The PDK used here is ASAP7 with modified .lib files: the timing, capacitance and power values were changed, while the .lef, .gds and wire RC files are unchanged. All results below are for the modified .lib, and differ from what the original PDK gives.

### src/rtl/opcode_request_encoder.sv
// ---------------------------------------------------------------------------
// opcode_request_encoder
//
// Collects per-unit request lines into a sticky pending register and hands
// them, one at a time, to the opcode consumer as an encoded opcode on a
// valid/ready output stage. This is the inverse of the 3->8 opcode decoder in
// the MIPS control path.
//
// Parameters
//   WIDTH   number of request lines (power of 2, >= 2)
//   CODE_W  opcode width, log2(WIDTH)
//   RR      0: fixed priority (index 0 highest), 1: round-robin
//
// Ports
//   clk        rising-edge clock
//   rst_n      asynchronous active-low reset
//   req_i      request pulses, bit k requests opcode k
//   ready_i    consumer accepts opcode_o this cycle
//   opcode_o   encoded opcode, meaningful only while valid_o = 1
//   valid_o    opcode_o holds a code that has not been accepted yet
//   pending_o  requests collected but not yet moved to the output register
//   ovf_o      sticky flag: a request merged into an already-pending bit
// ---------------------------------------------------------------------------
module opcode_request_encoder #(
    parameter int WIDTH  = 8,
    parameter int CODE_W = 3,
    parameter bit RR     = 1'b0
) (
    input  logic              clk,
    input  logic              rst_n,
    input  logic [WIDTH-1:0]  req_i,
    input  logic              ready_i,
    output logic [CODE_W-1:0] opcode_o,
    output logic              valid_o,
    output logic [WIDTH-1:0]  pending_o,
    output logic              ovf_o
);

    // Index of the lowest set bit; zero when the vector is empty (callers
    // only use the result when the vector is non-empty).
    function automatic logic [CODE_W-1:0] lowest_set(input logic [WIDTH-1:0] vec);
        logic [CODE_W-1:0] idx;
        idx = '0;
        for (int i = WIDTH - 1; i >= 0; i--) begin
            if (vec[i]) begin
                idx = CODE_W'(i);
            end else begin
                idx = idx;
            end
        end
        return idx;
    endfunction

    logic [WIDTH-1:0]    pend_r;
    logic [CODE_W-1:0]   code_r;
    logic                valid_r;
    logic [CODE_W-1:0]   last_r;
    logic                ovf_r;

    logic                slot_free_s;
    logic                any_pend_s;
    logic                load_s;
    logic [CODE_W-1:0]   start_s;
    logic [2*WIDTH-1:0]  dbl_s;
    logic [WIDTH-1:0]    rot_s;
    logic [CODE_W-1:0]   sel_s;
    logic [WIDTH-1:0]    clr_s;
    logic [WIDTH-1:0]    pend_next_s;
    logic                merge_s;

    // Selection from the pending register only; round-robin rotates the
    // vector so the search starts just after the last issued index. The
    // CODE_W-bit add wraps naturally because WIDTH is a power of two.
    always_comb begin
        start_s = last_r + CODE_W'(1);
        dbl_s   = {pend_r, pend_r} >> start_s;
        rot_s   = dbl_s[WIDTH-1:0];
        if (RR) begin
            sel_s = start_s + lowest_set(rot_s);
        end else begin
            sel_s = lowest_set(pend_r);
        end
    end

    // Load decision, pending update and overflow detection. A request on the
    // bit being loaded this cycle re-arms that bit (set wins) and is not an
    // overflow, since the earlier request has just been consumed.
    always_comb begin
        slot_free_s = !valid_r || ready_i;
        any_pend_s  = |pend_r;
        load_s      = slot_free_s && any_pend_s;
        if (load_s) begin
            clr_s = {{(WIDTH-1){1'b0}}, 1'b1} << sel_s;
        end else begin
            clr_s = '0;
        end
        pend_next_s = req_i | (pend_r & ~clr_s);
        merge_s     = |(req_i & pend_r & ~clr_s);
    end

    // Pending register.
    always_ff @(posedge clk or negedge rst_n) begin
        if (!rst_n) begin
            pend_r <= '0;
        end else begin
            pend_r <= pend_next_s;
        end
    end

    // Output stage: code is held untouched until the consumer takes it; an
    // empty free slot drops valid but leaves the old code in place.
    always_ff @(posedge clk or negedge rst_n) begin
        if (!rst_n) begin
            code_r  <= '0;
            valid_r <= 1'b0;
        end else if (load_s) begin
            code_r  <= sel_s;
            valid_r <= 1'b1;
        end else if (slot_free_s) begin
            code_r  <= code_r;
            valid_r <= 1'b0;
        end else begin
            code_r  <= code_r;
            valid_r <= valid_r;
        end
    end

    // Round-robin pointer; reset to the top index so the first search starts
    // at index 0. Fixed priority never moves it.
    always_ff @(posedge clk or negedge rst_n) begin
        if (!rst_n) begin
            last_r <= CODE_W'(WIDTH - 1);
        end else if (RR && load_s) begin
            last_r <= sel_s;
        end else begin
            last_r <= last_r;
        end
    end

    // Sticky overflow flag, cleared only by reset.
    always_ff @(posedge clk or negedge rst_n) begin
        if (!rst_n) begin
            ovf_r <= 1'b0;
        end else if (merge_s) begin
            ovf_r <= 1'b1;
        end else begin
            ovf_r <= ovf_r;
        end
    end

    assign opcode_o  = code_r;
    assign valid_o   = valid_r;
    assign pending_o = pend_r;
    assign ovf_o     = ovf_r;

endmodule
### config.mk
export PLATFORM = asap7
export DESIGN_NAME = opcode_request_encoder
export DESIGN_NICKNAME = d
export VERILOG_FILES = /design/src/rtl/opcode_request_encoder.sv
export SDC_FILE = /design/constraint.sdc
export NUM_CORES = 1
export LEC_CHECK = 0
export ABC_AREA = 1
export BUFFER_PORTS_ARGS = -buffer_cell BUFx2_ASAP7_75t_R
export CAP_MARGIN = 5
export CORE_MARGIN = 1.2
export CORE_UTILIZATION = 50
export CORNER = TC
export CTS_CLUSTER_DIAMETER = 40
export CTS_CLUSTER_SIZE = 24
export DETAILED_ROUTE_END_ITERATION = 6
export GPL_TIMING_DRIVEN = 0
export PLACE_DENSITY = 0.8
export REMOVE_ABC_BUFFERS = 1
export SYNTH_ARGS = -nofsm -noshare
export SYNTH_HDL_FRONTEND = slang
export SYNTH_SLANG_ARGS = --single-unit
export TC_NLDM_LIB_FILES = /design/modified/asap7sc7p5t_AO_RVT_TT_nldm_211120.lib /design/modified/asap7sc7p5t_INVBUF_RVT_TT_nldm_220122.lib /design/modified/asap7sc7p5t_OA_RVT_TT_nldm_211120.lib /design/modified/asap7sc7p5t_SIMPLE_RVT_TT_nldm_211120.lib /design/modified/asap7sc7p5t_SEQ_RVT_TT_nldm_220123.lib
### constraint.sdc
# times in ps, capacitances in fF
create_clock -name clk -period 180 [get_ports clk]
set_clock_uncertainty 15 [all_clocks]
set_input_delay 27 -clock clk [delete_from_list [all_inputs] [get_ports clk]]
set_output_delay 27 -clock clk [all_outputs]
set_load 5 [all_outputs]
### asap7_excerpts/config.mk
# Some lines of asap7/config.mk
# The design's config.mk overrides what is set with ?=.
export DONT_USE_CELLS          = *x1p*_ASAP7* *xp*_ASAP7*
export DONT_USE_CELLS          += SDF* ICG*
export MIN_ROUTING_LAYER       ?= M2
export MIN_CLK_ROUTING_LAYER   ?= M4
export MAX_ROUTING_LAYER       ?= M7
### asap7_excerpts/tech.lef
# Some lines of asap7/lef/asap7_tech_1x_201209.lef
LAYER M2
  TYPE ROUTING ;
  DIRECTION HORIZONTAL ;
  WIDTH 0.018 ;
  PITCH 0.045 0.036 ;
END M2
LAYER M3
  TYPE ROUTING ;
  DIRECTION VERTICAL ;
  PITCH 0.036 ;
  WIDTH 0.018 ;
END M3
LAYER M4
  TYPE ROUTING ;
  DIRECTION HORIZONTAL ;
  PITCH 0.048 ;
  WIDTH 0.024 ;
END M4
LAYER M5
  TYPE ROUTING ;
  DIRECTION VERTICAL ;
  PITCH 0.048 ;
  WIDTH 0.024 ;
END M5
LAYER M6
  TYPE ROUTING ;
  DIRECTION HORIZONTAL ;
  PITCH 0.064 ;
  WIDTH 0.032 ;
END M6
LAYER M7
  TYPE ROUTING ;
  DIRECTION VERTICAL ;
  PITCH 0.064 ;
  WIDTH 0.032 ;
  TYPE ROUTING ;
  DIRECTION VERTICAL ;
END M7
# Some lines of asap7/lef/asap7sc7p5t_28_R_1x_220121a.lef
SITE asap7sc7p5t
  CLASS CORE ;
  SIZE 0.054 BY 0.270 ;
END asap7sc7p5t
### asap7_excerpts/setRC.tcl
# Some lines of asap7/setRC.tcl
# kohm/um and fF/um, for estimates until the routed wires are extracted.
set_layer_rc -layer M2 -resistance 4.62311E-02 -capacitance 1.84542E-01
set_layer_rc -layer M3 -resistance 3.63251E-02 -capacitance 1.53955E-01
set_layer_rc -layer M4 -resistance 2.03083E-02 -capacitance 1.89434E-01
set_layer_rc -layer M5 -resistance 1.93005E-02 -capacitance 1.71593E-01
set_layer_rc -layer M6 -resistance 1.18619E-02 -capacitance 1.76146E-01
set_layer_rc -layer M7 -resistance 1.25311E-02 -capacitance 1.47030E-01
set_wire_rc -signal -resistance 3.23151E-02 -capacitance 1.73323E-01
set_wire_rc -clock -resistance 5.13971E-02 -capacitance 1.44549E-01
### asap7_excerpts/modified/cells.lib
/* modified .lib (not the original values) */
/* Excerpt of the modified library that the flow read. It holds, for a selection of cell families,
   the type with the most total area after synthesis of run 1. It also covers part of the worst
   setup path after synthesis of run 1. Some of that path's arcs have their delay table, with only
   the index points near the path's slews and loads. Further tables are examples, with their first
   few index points only. Units and nominal conditions, the same in each file, are given once.
   Everything else is left out. */
/* /design/modified/asap7sc7p5t_AO_RVT_TT_nldm_211120.lib (modified) */
library (asap7sc7p5t_AO_RVT_TT_nldm_211120) {
  delay_model : table_lookup;
  capacitive_load_unit (1,ff);
  leakage_power_unit : "1pW";
  time_unit : "1ps";
  voltage_unit : "1V";
  input_threshold_pct_fall : 50;
  input_threshold_pct_rise : 50;
  nom_voltage : 0.7;
  output_threshold_pct_fall : 50;
  output_threshold_pct_rise : 50;
  slew_lower_threshold_pct_fall : 10;
  slew_lower_threshold_pct_rise : 10;
  slew_upper_threshold_pct_fall : 90;
  slew_upper_threshold_pct_rise : 90;
  lu_table_template (delay_template_7x7_x1) {
    variable_1 : input_net_transition;
    variable_2 : total_output_net_capacitance;
  }
  cell (AO21x2_ASAP7_75t_R) {
    area : 0.10206;
    leakage_power () {
      value : 228.405;
    }
    pin (Y) {
      direction : output;
      function : "(A1 * A2) + (B)";
      timing () {
        related_pin : "A1";
        timing_sense : positive_unate;
        timing_type : combinational;
        cell_rise (delay_template_7x7_x1) {
          index_1 ("10, 20");
          index_2 ("1.44, 2.88, 5.76");
          values ( \
            "18.4299, 21.5718, 27.0369", \
            "20.3458, 23.472, 28.9312" \
          );
        }
      }
    }
    pin (A1) {
      direction : input;
      capacitance : 0.717677;
    }
    pin (A2) {
      direction : input;
      capacitance : 0.737622;
    }
    pin (B) {
      direction : input;
      capacitance : 0.738455;
    }
  }
}
/* /design/modified/asap7sc7p5t_INVBUF_RVT_TT_nldm_220122.lib (modified) */
library (asap7sc7p5t_INVBUF_RVT_TT_nldm_211120) {
  lu_table_template (delay_template_7x7_x1) {
    variable_1 : input_net_transition;
    variable_2 : total_output_net_capacitance;
  }
  cell (BUFx6f_ASAP7_75t_R) {
    area : 0.1458;
    leakage_power () {
      value : 474.756;
    }
    pin (Y) {
      direction : output;
      function : "A";
      timing () {
        related_pin : "A";
        timing_sense : positive_unate;
        timing_type : combinational;
        cell_rise (delay_template_7x7_x1) {
          index_1 ("5, 10");
          index_2 ("2.88, 5.76, 11.52");
          values ( \
            "13.22, 15.3994, 19.2266", \
            "14.7779, 16.9528, 20.7855" \
          );
        }
      }
    }
    pin (A) {
      direction : input;
      capacitance : 1.1307;
    }
  }
  cell (INVx1_ASAP7_75t_R) {
    area : 0.04374;
    leakage_power () {
      value : 90.5511;
    }
    pin (Y) {
      direction : output;
      function : "!A";
    }
    pin (A) {
      direction : input;
      capacitance : 0.836903;
    }
  }
  cell (INVx3_ASAP7_75t_R) {
    area : 0.0729;
    pin (Y) {
      direction : output;
      function : "!A";
      timing () {
        related_pin : "A";
        timing_sense : negative_unate;
        timing_type : combinational;
        cell_fall (delay_template_7x7_x1) {
          index_1 ("10, 20, 40, 80");
          index_2 ("2.88, 5.76, 11.52");
          values ( \
            "5.59157, 7.69401, 11.9135", \
            "7.36183, 10.0301, 14.3653", \
            "9.72981, 13.3934, 18.8661", \
            "12.8136, 17.9097, 25.4768" \
          );
        }
      }
    }
    pin (A) {
      direction : input;
      capacitance : 2.38526;
    }
  }
}
/* /design/modified/asap7sc7p5t_OA_RVT_TT_nldm_211120.lib (modified) */
library (asap7sc7p5t_OA_RVT_TT_nldm_211120) {
  lu_table_template (delay_template_7x7_x1) {
    variable_1 : input_net_transition;
    variable_2 : total_output_net_capacitance;
  }
  cell (OAI21x1_ASAP7_75t_R) {
    area : 0.11664;
    leakage_power () {
      value : 191.916;
    }
    pin (Y) {
      direction : output;
      function : "(!A1 * !A2) + (!B)";
      timing () {
        related_pin : "A2";
        timing_sense : negative_unate;
        timing_type : combinational;
        cell_fall (delay_template_7x7_x1) {
          index_1 ("10, 20");
          index_2 ("1.44, 2.88");
          values ( \
            "5.96669, 8.16682", \
            "7.15399, 9.46177" \
          );
        }
      }
    }
    pin (A1) {
      direction : input;
      capacitance : 1.53511;
    }
    pin (A2) {
      direction : input;
      capacitance : 1.31445;
    }
    pin (B) {
      direction : input;
      capacitance : 1.72595;
    }
  }
}
/* /design/modified/asap7sc7p5t_SIMPLE_RVT_TT_nldm_211120.lib (modified) */
library (asap7sc7p5t_SIMPLE_RVT_TT_nldm_211120) {
  lu_table_template (delay_template_7x7_x1) {
    variable_1 : input_net_transition;
    variable_2 : total_output_net_capacitance;
  }
  power_lut_template (power_template_7x7_x1) {
    variable_1 : input_transition_time;
    variable_2 : total_output_net_capacitance;
  }
  cell (AND2x4_ASAP7_75t_R) {
    area : 0.1458;
    leakage_power () {
      value : 494.295;
    }
    pin (Y) {
      direction : output;
      function : "(A * B)";
      timing () {
        related_pin : "A";
        timing_sense : positive_unate;
        timing_type : combinational;
        cell_rise (delay_template_7x7_x1) {
          index_1 ("5, 10");
          index_2 ("2.88, 5.76, 11.52");
          values ( \
            "13.1522, 15.6314, 19.962", \
            "13.988, 16.4721, 20.8026" \
          );
        }
      }
    }
    pin (A) {
      direction : input;
      capacitance : 1.04328;
    }
    pin (B) {
      direction : input;
      capacitance : 1.00615;
    }
  }
  cell (NAND2x1_ASAP7_75t_R) {
    area : 0.08748;
    leakage_power () {
      value : 143.24;
    }
    pin (Y) {
      direction : output;
      function : "(!A) + (!B)";
      timing () {
        related_pin : "B";
        timing_sense : negative_unate;
        timing_type : combinational;
        cell_rise (delay_template_7x7_x1) {
          index_1 ("5, 10, 20");
          index_2 ("1.44, 2.88, 5.76");
          values ( \
            "5.7413, 8.67205, 14.4125", \
            "6.5843, 9.52115, 15.2961", \
            "8.38995, 11.3257, 17.0752" \
          );
        }
      }
      internal_power () {
        related_pin : "B";
        rise_power (power_template_7x7_x1) {
          index_1 ("5, 10, 20");
          index_2 ("0.72, 1.44, 2.88");
          values ( \
            "0.265636, 0.276203, 0.284761", \
            "0.255186, 0.263465, 0.273041", \
            "0.244848, 0.251147, 0.260689" \
          );
        }
      }
    }
    pin (A) {
      direction : input;
      capacitance : 1.109;
    }
    pin (B) {
      direction : input;
      capacitance : 1.10917;
    }
  }
  cell (NOR2x1_ASAP7_75t_R) {
    area : 0.08748;
    leakage_power () {
      value : 82.8834;
    }
    pin (Y) {
      direction : output;
      function : "(!A * !B)";
      timing () {
        related_pin : "B";
        timing_sense : negative_unate;
        timing_type : combinational;
        cell_fall (delay_template_7x7_x1) {
          index_1 ("5, 10, 20");
          index_2 ("0.72, 1.44, 2.88");
          values ( \
            "3.86748, 5.16563, 7.64707", \
            "4.71166, 6.00168, 8.5513", \
            "6.07469, 7.71373, 10.3308" \
          );
        }
      }
      internal_power () {
        related_pin : "B";
        rise_power (power_template_7x7_x1) {
          index_1 ("5, 10, 20");
          index_2 ("0.72, 1.44, 2.88");
          values ( \
            "0.216677, 0.220923, 0.223975", \
            "0.209807, 0.216342, 0.218154", \
            "0.205091, 0.208572, 0.212441" \
          );
        }
      }
    }
    pin (A) {
      direction : input;
      capacitance : 1.06144;
    }
    pin (B) {
      direction : input;
      capacitance : 1.07821;
    }
  }
  cell (TIEHIx1_ASAP7_75t_R) {
    area : 0.04374;
    leakage_power () {
      value : 0.797918;
    }
    pin (H) {
      direction : output;
      function : "1";
    }
  }
}
/* /design/modified/asap7sc7p5t_SEQ_RVT_TT_nldm_220123.lib (modified) */
library (asap7sc7p5t_SEQ_RVT_TT_nldm_220123) {
  lu_table_template (delay_template_7x7) {
    variable_1 : input_net_transition;
    variable_2 : total_output_net_capacitance;
  }
  power_lut_template (passive_power_template_7x1) {
    variable_1 : input_transition_time;
  }
  cell (DFFASRHQNx1_ASAP7_75t_R) {
    area : 0.37908;
    leakage_power () {
      value : 326.067;
    }
    pin (QN) {
      direction : output;
      function : "IQN";
      timing () {
        related_pin : "CLK";
        timing_sense : non_unate;
        timing_type : rising_edge;
        cell_rise (delay_template_7x7) {
          index_1 ("5, 10");
          index_2 ("2.88, 5.76");
          values ( \
            "50.7012, 61.7048", \
            "52.0497, 63.054" \
          );
        }
      }
    }
    pin (CLK) {
      direction : input;
      capacitance : 0.59714;
      internal_power () {
        when : "(!D * !RESETN * !SETN * !QN)";
        rise_power (passive_power_template_7x1) {
          index_1 ("5, 10");
          values ( \
            "0.283035, 0.279954" \
          );
        }
      }
    }
    pin (D) {
      direction : input;
      capacitance : 0.724566;
    }
    pin (RESETN) {
      direction : input;
      capacitance : 0.954329;
    }
    pin (SETN) {
      direction : input;
      capacitance : 1.39249;
    }
    ff (IQN,IQNN) {
      clear : "!SETN";
      clocked_on : "CLK";
      next_state : "!D";
      preset : "!RESETN";
    }
  }
}
The following results are with the modified .lib, not the original.
== Word level (Yosys, flattened, before mapping) ==
Cells that the tools add are included.

* Input port bits: 11
* Output and inout bits: 13
* Register bits after elaboration: 13

* Shift operators: 1
* Multiplexer cells: 11
* Reductions and logical operators: 6
* Bitwise gates (word level): 5

{| class="wikitable"
|+ Operator list
! operator !! number
|-
| 8-bit AND || 3
|-
| 3-bit 2-to-1 mux || 8
|-
| 8-bit OR reduction || 2
|-
| 8-bit 2-to-1 mux || 1
|-
| 8-bit NOT || 1
|-
| 8-bit bitwise OR || 1
|-
| 1-bit by 3-bit left shift with 8-bit output, first input constant || 1
|-
| 1-bit 2-to-1 mux || 2
|-
| 2-bit nonzero test || 1
|-
| 1-bit logical AND || 1
|-
| 1-bit zero test || 1
|-
| 1-bit logical OR || 1
|}

== Logic depth before layout (Yosys ltp) ==
Gate-level depths: netlist of run 1.

* Depth after elaboration: 13
* Depth in mapped cells: 11

== Least setup slack after synthesis of run 1 ==
Ideal clock, no wire load.

* Kind: flip-flop to flip-flop
* From: register pend_r[6] (netlist: pending_o[6])
* To: register pend_r[4] (netlist: pending_o[4])
* Data required time: 150.4 ps
* Library setup time: 14.6 ps
* Period minus slack after synthesis: 165.4 ps
* Setup slack: 14.6 ps
* Stages on the path, launching flop included: 10
* Arrival time: 135.8 ps
* Path through: DFFASRHQNx1 INVx3 NOR2x1 NOR2x1 NOR2x1 OAI21x1 NAND2x1 NAND2x1 NAND2x1 AO21x2

* Word-level cells in the longest chain between the ends: 12
* Elaborated cells between the ends (all ways): 14
* Those cells by class: 1 x shift; 8 x mux; 3 x bitwise; 2 x reduce/logical

{| class="wikitable"
|+ RTL lines
! item !! RTL line !! RTL
|-
| start: declaration || 54 || <nowiki>logic [WIDTH-1:0] pend_r;</nowiki>
|-
| start signal: assignment || 106 || <nowiki>pend_r <= pend_next_s;</nowiki>
|-
| 3-bit 2-to-1 mux (7 in a row) || 45 || <nowiki>if (vec[i]) begin</nowiki>
|-
| 1-bit by 3-bit left shift with 8-bit output || 93 || <nowiki>clr_s = {{(WIDTH-1){1'b0}}, 1'b1} << sel_s;</nowiki>
|-
| 8-bit 2-to-1 mux * || 92 || <nowiki>if (load_s) begin</nowiki>
|-
| 8-bit NOT * || 97 || <nowiki>pend_next_s = req_i | (pend_r & ~clr_s);</nowiki>
|-
| 8-bit AND * || 97 ||
|-
| 8-bit bitwise OR * || 97 ||
|-
| via pend_next_s[4] || 68 || <nowiki>logic [WIDTH-1:0] pend_next_s;</nowiki>
|}

Mark *: on every way through the listed nets, which the timed path passes. The rest lies on a longest branch.
A chain may end at the register's enable or synchronous reset.

== Final worst setup path of run 1 ==
* From: register pend_r[7] (netlist: pending_o[7])
* To: register pend_r[4] (netlist: pending_o[4])

* Word-level cells in the longest chain between the ends: 13
* Elaborated cells between the ends (all ways): 15
* Those cells by class: 1 x shift; 9 x mux; 3 x bitwise; 2 x reduce/logical

{| class="wikitable"
|+ RTL lines
! item !! RTL line
|-
| 3-bit 2-to-1 mux (8 in a row) || 45
|-
| 1-bit by 3-bit left shift with 8-bit output || 93
|-
| 8-bit 2-to-1 mux * || 92
|-
| 8-bit NOT * || 97
|-
| 8-bit AND * || 97
|-
| 8-bit bitwise OR * || 97
|-
| via pend_next_s[4] || 68
|}

Marked as above.

== Cells and area after synthesis of run 1, for the excerpt's cell types ==
{| class="wikitable"
|+ Instances and area
! library cell !! number !! total area (um^2)
|-
| DFFASRHQNx1 || 13 || 4.928
|-
| NOR2x1 || 17 || 1.487
|-
| NAND2x1 || 13 || 1.137
|-
| AO21x2 || 6 || 0.612
|-
| OAI21x1 || 5 || 0.583
|-
| INVx1 || 13 || 0.569
|-
| BUFx6f || 2 || 0.292
|-
| AND2x4 || 1 || 0.146
|-
| INVx3 || 1 || 0.073
|-
| TIEHIx1 || 1 || 0.044
|-
| other types (6) || 22 || 2.522
|-
| total || 94 || 12.393
|}

== Slew, load and delay along the worst setup path after synthesis of run 1 ==
Ideal clock, no wire load.

* Kind: flip-flop to flip-flop
* Launch clock arrival: 0.0 ps

{| class="wikitable"
|+ Arc by arc
! library cell !! pins !! edges !! input slew (ps) !! fanout !! load (fF) !! cell delay (ps)
|-
| DFFASRHQNx1 || CLK->QN || rise->rise || 0.0 || 2 || 3.49 || 51.7
|-
| INVx3 || A->Y || rise->fall || 34.6 || 4 || 8.10 || 14.6
|-
| NOR2x1 || B->Y || fall->rise || 17.1 || 1 || 1.08 || 6.9
|-
| NOR2x1 || B->Y || rise->fall || 8.8 || 1 || 1.08 || 5.2
|-
| NOR2x1 || B->Y || fall->rise || 8.8 || 2 || 2.39 || 8.4
|-
| OAI21x1 || A2->Y || rise->fall || 13.6 || 2 || 2.18 || 7.5
|-
| NAND2x1 || B->Y || fall->rise || 11.0 || 2 || 2.52 || 9.0
|-
| NAND2x1 || B->Y || rise->fall || 17.2 || 2 || 2.18 || 7.3
|-
| NAND2x1 || B->Y || fall->rise || 9.3 || 2 || 2.17 || 7.9
|-
| AO21x2 || A1->Y || rise->rise || 12.9 || 1 || 0.72 || 17.4
|}

* Arrival time: 135.8 ps
* Data required time: 150.4 ps
* Setup slack: 14.6 ps

The following results are with the modified .lib, not the original.
==> results by stage, run 1 <==
Power:
- Across the VDD grid, the largest voltage drop is approximately 6500 uV.
- Of the total power, the clock network draws 0.346.
- Of the total power, combinational logic draws 0.278.
- The switching power share of the total is 0.312.
- In this run the power density over the cells is 11800 nW/um^2.
- The leakage power total is approximately 20 nW.
- The switching power summed over all nets is 0.0000658 W.
- The internal portion of total power is around 0.00015 W.
- The sequential fraction of design power is 0.377.

Die:
- The effective utilization at floorplan is 0.549.
- In this run the core area contains 17 standard-cell rows.
- Measured along the y axis, the die boundary spans ~7.4 um.
- The die covers 54.4 sq um.
- The boundary pin count is 24.
- The placeable core area is 22.6 sq um.
- The width of the die is 7.38 um.

Synth:
- The netlist uses 16 different library cells.
- After synthesis, the cell types taking the most area are DFFASRHQNx1, NOR2x1, NAND2x1.
- The biggest area contributor in the post-synthesis netlist is DFFASRHQNx1.
- After synthesis, the share of flip-flops with an asynchronous set or reset is 1.00.
- The mean post-synth cell area is between 0.1 and 0.15 sq um.
- In the synthesized netlist, the cells that appear most often are NOR2x1, DFFASRHQNx1, INVx1, NAND2x1, NAND3x1.
- The summed instance area of the synthesized netlist is 12.4 sq um.
- The area share of the leading cell type in the synthesized netlist is 0.398.
- The sequential cell area fraction in the yosys report is 0.398.
- The synthesized design contains 13 register bits.
- The synthesized instance count is 94.
- The count of synthesis-stage warnings from yosys is 1.
- Among all flip-flop cells after synthesis, the most frequent one is DFFASRHQNx1.
- By instance count, the leading cell after synthesis is NOR2x1.

Timing:
- The post-route fraction of the period consumed by the critical path is 1.01.
- Setup repair after global routing could not meet its margin everywhere.
- The smallest hold slack is ~1.8 ps.
- The final count of pins violating max slew came to 0.
- The maximum clock frequency is 5.52 GHz.
- The total setup violations reported at the end of the flow is 1.
- The transition time at the pin with the least slew margin is around 62 ps.
- The clock period minus worst slack is roughly 180 ps.
- In the final timing run, aggregate negative setup slack is -1.19 ps.
- In this run the tightest slew margin relative to its limit is 0.807.
- The final setup slack of the worst path is -1.19 ps.
- The total count of hold-check failures in the final report is 0.

Min path:
- The classification of the worst-slack hold path is input port to register.

Layout:
- The diode insertion count for antenna repair is 0.
- The layout filler cell count is 129.
- The share of cells above drive strength 1 is 0.452.
- The area growth from synthesis to final layout is 44.0%.
- The sequential cell area in the final layout is 4.93 sq um.
- The net count of the finished layout is around 170.
- The footprint of the multi-input gates is approximately 6.2 sq um.

Critical path:
- Along the worst path, the maximum fanout reaches 3.
- The worst setup path is captured at a register.
- At the worst endpoint, the required time is ~190 ps.
- The type of element launching the critical path is a register.
- The data arrival time of the critical path is around 190 ps.
- The setup path with the least slack is of type register to register.

Place:
- Buffers placed on the I/O ports in this run total 23.
- The post-detailed-placement half-perimeter wirelength is approximately 170 um.
- The congestion estimate from routability-driven global placement came to 0.490.

GRT:
- The first-pass GRT wire length is a little under 400 um.
- The total congestion overflow is 0.
- The global-route usage over all layers is 0.0570.
- The via count of the first global-routing pass is 996.
- Entering global routing, the biggest net connects 14 pins.

Routing:
- The iteration-0 DRC count of the detailed router is 13.
- The detailed router placed 943 vias in this run.
- In the routed design, unresolved DRC markers number 0.
- For this run, the detailed router's first-pass iteration total came to 2.
- The average wire length per cell after detail routing is 1.19 um.
- Using the TritonRoute via totals, the vias-per-cell ratio works out to 4.99.
- The wire length after detailed routing is approximately 220 um.
- The number of antenna-violating nets in the routed design is 0.

Clock tree:
- In this run the deepest clock path goes through 2 buffers.
- The clock-pin slew on the worst setup and hold paths is 26 ps.
- CTS built an H-tree with a depth of 1.
- The total CTS buffers is 3.
- The clock net in this run drives a total of 13 sinks.
- TritonCTS built the clock tree.
- The root buffer cell is BUFx2.
- The clock latency at the later pin of the worst-skew pair is between 30 and 40 ps.

Job:
- The number of max-cap violations is 0.

Status:
- The checks that failed: negative setup slack.
- The flow ran to the end, but the final reports show violations.
==> per-layer routing <==
layer / wire length [um] / GRT usage / vias up
M1: - / - / 392
M2: 77 / 0.108 / 479
M3: 110 / 0.121 / 55
M4: 22 / 0.0239 / 17
M5: 13 / 0.0254 / 0
M6: 0 / 0 / 0
M7: 0 / 0 / -
==> final cells by class <==
cell class              count  share of cell area
multi-input cells          59               0.348
clock buffers               4              0.0188
flip-flops and latches     13               0.276
repair buffers             47               0.217
tie cells                  13              0.0319
inverters                  19              0.0531
well taps                  34              0.0556
==> path summary, 6_finish.rpt <==
path	startpoint	end	slack [ps]	cells past startpoint
setup / recovery	pending_o[7]	pending_o[4]	-1	9
hold / removal	req_i[1]	pending_o[1]	2	4
setup reg to reg	pending_o[7]	pending_o[4]	-1	9
hold reg to reg	pending_o[2]	pending_o[2]	39	3
max in group asynchronous	rst_n	opcode_o[1]	126	3
min in group asynchronous	rst_n	pending_o[5]	7	3
==> sequential cells by signal, summed over array words and instances (netlist names) <==
| signal | flops |
|---|---|
| opcode_o | 3 |
| ovf_o | 1 |
| pending_o | 8 |
| valid_o | 1 |
==> critical path, stage by stage (launching register included) <==
cell and delay (ps):
DFFASRHQNx1 58, BUFx3 22, NOR2x1 6, NOR2x1 5
NOR2x1 9, OAI21x1 8, NAND2x1 9, NAND2x1 7
NAND2x1 8, AO21x2 18
==> timing repair <==
item | CTS | global route
endpoints found under the setup margin | 7 | 9
pin swaps | 0 | 4
setup buffers | 6 | 6
gates resized for setup | 3 | 6
endpoints found under the hold margin | 23 | 0
hold buffers | 12 | 0
==> layout by cell type, fill, tap and decap left out <==
master,count
TIEHIx1,13
INVx3,1
NOR2x2,1
AND3x1,1
BUFx3,15
INVx2,6
DFFASRHQNx1,13
AND2x4,1
AO21x1,4
BUFx5,1
NOR2x1,17
INVx1,12
NAND2x1,13
BUFx6f,3
NAND3x1,7
AO21x2,7
NAND2x2,3
OAI21x1,5
BUFx2,32
==> power groups by stage <==
| stage | Clock (W) | Combinational (W) | Sequential, W |
|---|---|---|---|
| 5_1_grt | 0.0000767 | 0.0000614 | 0.0000797 |
| 2_1_floorplan | 0 | 0.0000299 | 0.0000832 |
| 3_5_place_dp | 0 | 0.0000439 | 0.0000835 |
| 3_3_place_gp | 0 | 0.0000435 | 0.0000834 |
| 6_report | 0.0000730 | 0.0000586 | 0.0000795 |
| 4_1_cts | 0.0000735 | 0.0000555 | 0.0000795 |
==> through the flow <==
| step | power (W) | util | setup WS, ps | cell area (sq um) | cells |
|---|---|---|---|---|---|
| 4_1_cts | 0.000209 | 0.760 | 0.180 | 17.1 | 183 |
| 2_1_floorplan | 0.000113 | - | 9.26 | 12.6 | 104 |
| 6_report | 0.000211 | 0.791 | -1.19 | 17.8 | 189 |
| 3_5_place_dp | 0.000127 | 0.678 | 3.01 | 15.3 | 161 |
| 5_1_grt | 0.000218 | 0.791 | -6.27 | 17.8 | 189 |
| 3_3_place_gp | 0.000127 | 0.678 | 3.96 | 15.3 | 161 |
==> kinds of logic (layout without fill, tap and decap cells) <==
family / Yosys count / after routing / share of synthesized area
compound gates: 16 / 16 / 0.132
buf+inv: 21 / 70 / 0.0988
flops: 13 / 13 / 0.398
other cells: 1 / 13 / 0.00353
simple gates: 43 / 43 / 0.368
(Power assumes the default switching activity.)
==> run 2, diff against run 1 <==
==> constraint.sdc (replaced) <==
# times in ps, capacitances in fF
create_clock -name clk -period 170 [get_ports clk]
set_clock_uncertainty 15 [all_clocks]
set_input_delay 25.5 -clock clk [delete_from_list [all_inputs] [get_ports clk]]
set_output_delay 25.5 -clock clk [all_outputs]
set_load 5 [all_outputs]
The following results are with the modified .lib, not the original.
==> run 2 against run 1 <==
Compared with the run above: the flow still finishes with violations (negative setup slack); register-to-register slack got worse by 9 ps; sequential share of layout area is 1.7 points lower; largest cell class unchanged; sequential cell count stayed put; critical path depth shrank 1; non-clock buffer count increased by 8; clock power grew 6.3%; via count increased by 9.9%; combinational power up 17%; first-iteration DRC count grew 69%; routed wire length increased by 12%.
==> results by stage, run 2 (synthesis results as in run 1) <==
Timing:
- The final-layout setup total negative slack is -61.0 ps (was -1.19 ps).
- The total count of hold-check failures in the final report is 0 (unchanged).
- The transition time at the pin with the least slew margin is 62.2 ps (was 61.8 ps).
- The clock period minus worst slack is 180 ps (was 181 ps).
- The total setup violations reported at the end of the flow is 10 (was 1).
- The worst-case headroom to the max-slew limit came to 0.806 (was 0.807).
- The final setup slack of the worst path was -9.85 ps (was -1.19 ps).
- The maximum clock frequency is 5.56 GHz (was 5.52 GHz).
- Setup repair after global routing missed its margin: yes (unchanged).
- The post-route fraction of the period consumed by the critical path was 1.06 (was 1.01).
- The final count of pins violating max slew is 0 (unchanged).

Layout:
- The most frequent standard cell in the layout excluding fill and tap cells is BUFx2 (unchanged).
- The flip-flop count of the largest register, all copies and words added came to 8 (unchanged).
- The utilization of the core after routing is 0.844 (was 0.791).
- Top library cells by usage in the layout, fill and taps aside: BUFx2, BUFx3, NOR2x1, DFFASRHQNx1, TIEHIx1 (was BUFx2, NOR2x1, BUFx3).
- The share of cells above drive strength 1 was 0.491 (was 0.452).
- The layout filler cell count is 107 (was 129).
- The final standard cell count with taps included and fillers excluded came to 197 (was 189).
- The net count of the finished layout came to 175 (was 167).
- The area growth from synthesis to final layout is 53.6% (was 44.0%).
- The diode insertion count for antenna repair was 0 (unchanged).

Die:
- The boundary pin count was 24 (unchanged).
- The width of the die came to 7.38 um (unchanged).
- The number of core rows was 17 (unchanged).
- The area enclosed by the die boundary was 54.4 sq um (unchanged).
- The placeable core area was 22.6 sq um (unchanged).
- The overall die height is 7.38 um (unchanged).
- The effective utilization at floorplan is 0.549 (unchanged).

Clock tree:
- The root buffer cell was BUFx2 (unchanged).
- The clock sink total is 13 (unchanged).
- The clock latency at the later pin of the worst-skew pair is 39 ps (about the same).
- The total CTS buffers is 3 (unchanged).
- The CTS tree was done (unchanged).
- The clock-pin slew on the worst setup and hold paths came to 26 ps (about the same).
- The number of buffers between clock root and the deepest sink is 2 (unchanged).
- The number of H-tree levels came to 1 (unchanged).

GRT:
- The pin count of the biggest net entering global routing is 14 (unchanged).
- The global-route usage over all layers was 0.0624 (was 0.0570).
- The total congestion overflow came to 0 (unchanged).
- The via count of the first global-routing pass was 1038 (was 996).
- The first-pass GRT wire length came to 422 um (was 386 um).

Routing:
- The number of antenna-violating nets in the routed design came to 0 (unchanged).
- The total iterations of the first detailed-routing run is 2 (unchanged).
- The number of DRC violations after detailed routing is 0 (unchanged).
- The iteration-0 DRC count of the detailed router is 22 (was 13).
- The wire length after detailed routing is 250 um (was 224 um).
- The number of vias per cell after detailed routing is 5.26 (was 4.99).
- The average wire length per cell after detail routing is 1.27 um (was 1.19 um).
- The total number of vias is 1036 (was 943).

Status:
- Status: complete, but fails checks (unchanged).
- Failing checks: negative setup slack (unchanged).

Min path:
- The classification of the worst-slack hold path is input port to register (unchanged).

Power:
- The leakage power total was 22.7 nW (was 19.6 nW).
- The power density relative to cell area is 12100 nW/um^2 (was 11800 nW/um^2).
- The worst IR drop on VDD is 5000 uV (was 6490 uV).

Job:
- The number of max-cap violations is 0 (unchanged).

Critical path:
- The kind of capture point of the worst setup path is a register (unchanged).
- The type of element launching the critical path is a register (unchanged).
- The data arrival time of the critical path came to 191 ps (about the same).
- The classification of the worst setup path is register to register (unchanged).
- The worst reg-to-reg setup slack is -10 ps (was -1 ps).
- The highest net fanout along the worst path is 3 (unchanged).
- The data required time of the worst path is 181 ps (was 190 ps).

Place:
- The total placed cells including tap cells was 161 (unchanged).
- The post-detailed-placement half-perimeter wirelength is 173 um (unchanged).
- The routability-driven placement congestion ratio came to 0.490 (unchanged).
- The count of input and output buffers is 23 (unchanged).
## run 2: worst max-delay path, cell delays in order, from the launching register on
cell	delay, ps
DFFASRHQNx1	58
BUFx6f	22
NAND2x2	9
NOR2x2	7
NAND2x2	6
INVx2	5
AND2x4	15
NAND3x2	9
AO21x2	18
## run 2: area by class of cell
cell class | count | area [sq um] | share of cell area
tie | 13 | 0.569 | 0.0299
inverter | 19 | 0.962 | 0.0505
tap | 34 | 0.991 | 0.0521
timing repair buffer | 55 | 4.87 | 0.256
clock buffer | 4 | 0.335 | 0.0176
multi-input combinational | 59 | 6.39 | 0.335
sequential | 13 | 4.93 | 0.259
## run 2: path summary, 6_finish.rpt
kind                                    from           end  cells after the start
min in group asynchronous              rst_n   opcode_o[0]                      3
worst max-delay path            pending_o[0]  pending_o[5]                      8
worst max register to register  pending_o[0]  pending_o[5]                      8
worst min-delay path                req_i[4]         ovf_o                      4
worst min register to register   opcode_o[2]   opcode_o[2]                      2
max in group asynchronous              rst_n  pending_o[3]                      3
## run 2: report_power, final
part / total (W) / switching (W) / internal [W]
logic: 0.0000686 / 0.0000354 / 0.0000332
clock network: 0.0000776 / 0.0000345 / 0.0000431
registers: 0.0000836 / 0.00000225 / 0.0000813
total: 0.000230 / 0.0000721 / 0.000158
## run 2: metal layers
layer	wire length [um]	track usage	vias to the layer above
M3	128	0.131	57
M6	0	0	0
M1	-	-	407
M5	13	0.0286	0
M2	85	0.121	554
M4	23	0.0239	18
M7	0	0	-
## run 2: timing repair
item / 4_1_cts / 5_1_grt
cloned: 0 / 0
hold buffers: 14 / 0
hold endpoints to repair: 23 / 0
setup endpoints to repair: 15 / 17
resized for setup: 12 / 11
pin swaps: 12 / 14
setup buffers: 15 / 3
## run 2: metrics by stage
step	worst slack, ps	hold WS [ps]	cell area, sq um	power [W]
3_5_place_dp	-6.99	23.7	15.3	0.000135
6_report	-9.85	1.14	19.0	0.000230
4_1_cts	-8.72	1.74	18.4	0.000227
3_3_place_gp	-6.04	23.4	15.3	0.000134
2_1_floorplan	-0.741	-6.01	12.6	0.000120
5_1_grt	-14.9	-0.252	19.0	0.000237
==> run 3, diff against run 2 <==
--- a/config.mk
+++ b/config.mk
@@ -16,7 +16,6 @@
 export DETAILED_ROUTE_END_ITERATION = 6
 export GPL_TIMING_DRIVEN = 0
 export PLACE_DENSITY = 0.8
-export REMOVE_ABC_BUFFERS = 1
 export SYNTH_ARGS = -nofsm -noshare
 export SYNTH_HDL_FRONTEND = slang
 export SYNTH_SLANG_ARGS = --single-unit
The following results are with the modified .lib, not the original.
==> run 3 against run 2 <==
Compared with the run above: the run still ends with negative setup slack unresolved; fmax is 0.11% lower; cell count is 1.0% higher; sequential power hardly changed; die area stayed put; non-clock buffer count is 2 higher; global-route usage is 0.96 points higher; combinational power is 3.5% higher; via count hardly changed; worst setup slack worse by 0.20 ps; routed wire length is 17% higher; sequential share of layout area is 0.29 points lower; critical path depth stayed put; largest cell class unchanged; largest power group unchanged.
==> results by stage, run 3 (synthesis results as in run 1) <==
Status:
- Status: complete, but fails checks (unchanged).
- Failing checks: negative setup slack (unchanged).

Die:
- The number of core rows came to 17 (unchanged).
- The overall die height was 7.38 um (unchanged).
- The area enclosed by the die boundary is 54.4 sq um (unchanged).
- The width of the die is 7.38 um (unchanged).
- The boundary pin count came to 24 (unchanged).
- The effective utilization at floorplan was 0.549 (unchanged).
- The placeable core area is 22.6 sq um (unchanged).

Layout:
- The utilization of the core after routing is 0.854 (was 0.844).
- The area growth from synthesis to final layout is 55.4% (was 53.6%).
- The most frequent standard cell in the layout excluding fill and tap cells is BUFx2 (unchanged).
- The diode insertion count for antenna repair was 0 (unchanged).
- The layout filler cell count is 89 (was 107).
- The flip-flop count of the largest register, all copies and words added is 8 (unchanged).
- Top library cells by usage in the layout, fill and taps aside: BUFx2, BUFx3, NOR2x1, DFFASRHQNx1, TIEHIx1 (unchanged).
- The final standard cell count with taps included and fillers excluded is 199 (was 197).
- The net count of the finished layout is 177 (was 175).
- The share of cells above drive strength 1 was 0.485 (was 0.491).

Power:
- The leakage power total is 23.5 nW (was 22.7 nW).
- The internal portion of total power came to 0.000160 W (was 0.000158 W).
- The switching power share of the total is 0.317 (was 0.314).
- The power density relative to cell area was 12100 nW/um^2 (about the same).
- The worst IR drop on VDD was 5340 uV (was 5000 uV).
- The switching power summed over all nets was 0.0000743 W (was 0.0000721 W).
- The sequential fraction of design power came to 0.358 (was 0.364).
- The portion of total power attributed to the clock network was 0.338 (about the same).
- The relative contribution of combinational cells to total power is 0.303 (was 0.298).

Timing:
- The maximum clock frequency is 5.55 GHz (was 5.56 GHz).
- The final setup slack of the worst path is -10.1 ps (was -9.85 ps).
- The final-layout setup total negative slack is -59.1 ps (was -61.0 ps).
- Setup repair after global routing missed its margin: yes (unchanged).
- The clock period minus worst slack is 180 ps (about the same).
- The smallest hold slack is 2.11 ps (was 1.14 ps).
- The transition time at the pin with the least slew margin came to 66.9 ps (was 62.2 ps).
- The total setup violations reported at the end of the flow is 12 (was 10).
- The total count of hold-check failures in the final report was 0 (unchanged).
- The post-route fraction of the period consumed by the critical path is 1.06 (about the same).
- The worst-case headroom to the max-slew limit is 0.791 (was 0.806).
- The final count of pins violating max slew is 0 (unchanged).

Routing:
- The number of vias per cell after detailed routing came to 5.21 (was 5.26).
- The M2 wire length is 92 um (was 85 um).
- The average wire length per cell after detail routing is 1.47 um (was 1.27 um).
- The number of antenna-violating nets in the routed design is 0 (unchanged).
- The total number of vias is 1037 (was 1036).
- The length of routed M3 wiring is 165 um (was 128 um).
- The iteration-0 DRC count of the detailed router is 19 (was 22).
- The total iterations of the first detailed-routing run is 2 (unchanged).
- The detailed-routed wire length on M4 came to 16 um (was 23 um).
- The wire length after detailed routing is 292 um (was 250 um).
- The number of DRC violations after detailed routing is 0 (unchanged).

Min path:
- The classification of the worst-slack hold path is input port to register (unchanged).

Clock tree:
- The number of buffers between clock root and the deepest sink is 2 (unchanged).
- The root buffer cell is BUFx2 (unchanged).
- The clock-pin slew on the worst setup and hold paths was 26 ps (about the same).
- The CTS tree is done (unchanged).
- The number of H-tree levels is 1 (unchanged).
- The total CTS buffers came to 3 (unchanged).
- The clock latency at the later pin of the worst-skew pair is 39 ps (about the same).
- The clock sink total came to 13 (unchanged).

Place:
- The count of input and output buffers came to 23 (unchanged).
- The routability-driven placement congestion ratio came to 0.456 (was 0.490).
- The post-placement setup slack was 1.53 ps (was -6.99 ps).
- The total placed cells including tap cells was 163 (was 161).
- The post-detailed-placement half-perimeter wirelength was 178 um (was 173 um).

Critical path:
- The kind of capture point of the worst setup path is a register (unchanged).
- The data required time of the worst path is 184 ps (was 181 ps).
- The data arrival time of the critical path came to 194 ps (was 191 ps).
- The classification of the worst setup path is register to register (unchanged).
- The highest net fanout along the worst path is 5 (was 3).
- The type of element launching the critical path is a register (unchanged).

GRT:
- The via count of the first global-routing pass is 1071 (was 1038).
- The pin count of the biggest net entering global routing is 14 (unchanged).
- The first-pass GRT wire length is 471 um (was 422 um).
- The global-route usage over all layers is 0.0720 (was 0.0624).
- The total congestion overflow is 0 (unchanged).

Job:
- The number of max-cap violations was 0 (unchanged).
[run 3: cell type report]
| type | instances | area, sq um | area share |
|---|---|---|---|
| Clock buffer | 4 | 0.335 | 0.0174 |
| Buffer | 2 | 0.292 | 0.0151 |
| Timing Repair Buffer | 55 | 4.90 | 0.254 |
| Tap cell | 34 | 0.991 | 0.0515 |
| Tie cell | 13 | 0.569 | 0.0295 |
| Sequential cell | 13 | 4.93 | 0.256 |
| Inverter | 19 | 0.991 | 0.0515 |
| Multi-Input combinational cell | 59 | 6.25 | 0.325 |
[run 3: metal layers]
metal / part of all wire / global-route usage / up-vias
M1: - / - / 412
M6: 0 / 0 / 0
M3: 0.57 / 0.176 / 49
M5: 0.062 / 0.0286 / 0
M7: 0 / 0 / -
M2: 0.32 / 0.121 / 553
M4: 0.055 / 0.0199 / 23
[run 3: final timing paths]
kind                                   start            to  slack (ps)  cells past startpoint
worst min-delay path                req_i[5]         ovf_o           2                      4
worst min register to register   opcode_o[0]   opcode_o[0]          42                      2
worst max-delay path            pending_o[7]  pending_o[5]         -10                      8
max in group asynchronous              rst_n  pending_o[7]         115                      3
min in group asynchronous              rst_n   opcode_o[2]           6                      3
worst max register to register  pending_o[7]  pending_o[5]         -10                      8
[run 3: per-stage QoR]
stage	instance area [sq um]	total power [W]
3_3_place_gp	15.6	0.000137
6_report	19.3	0.000234
3_5_place_dp	15.6	0.000138
4_1_cts	18.5	0.000230
2_1_floorplan	12.9	0.000123
5_1_grt	19.3	0.000239
[run 3: power groups by stage]
stage          clock [W]  combinational (W)  sequential, W
6_report       0.0000792          0.0000710      0.0000838
5_1_grt        0.0000818          0.0000736      0.0000839
4_1_cts        0.0000785          0.0000675      0.0000837
3_5_place_dp           0          0.0000515      0.0000864
3_3_place_gp           0          0.0000510      0.0000864
2_1_floorplan          0          0.0000365      0.0000863
[run 3: critical path, cell delays in order, from the launching register on]
cell and delay (ps):
DFFASRHQNx1 51, BUFx3 22, NAND2x1 9, INVx1 7, NOR2x1 6, OAI21x1 13
AND2x4 17, NAND3x1 9, AO21x2 19
[run 3: repair_timing]
item,4_1_cts,5_1_grt
pin swaps,4,10
hold buffers,14,1
gates resized for setup,21,7
setup buffers,12,5
hold endpoints to repair,23,1
setup endpoints to repair,11,19
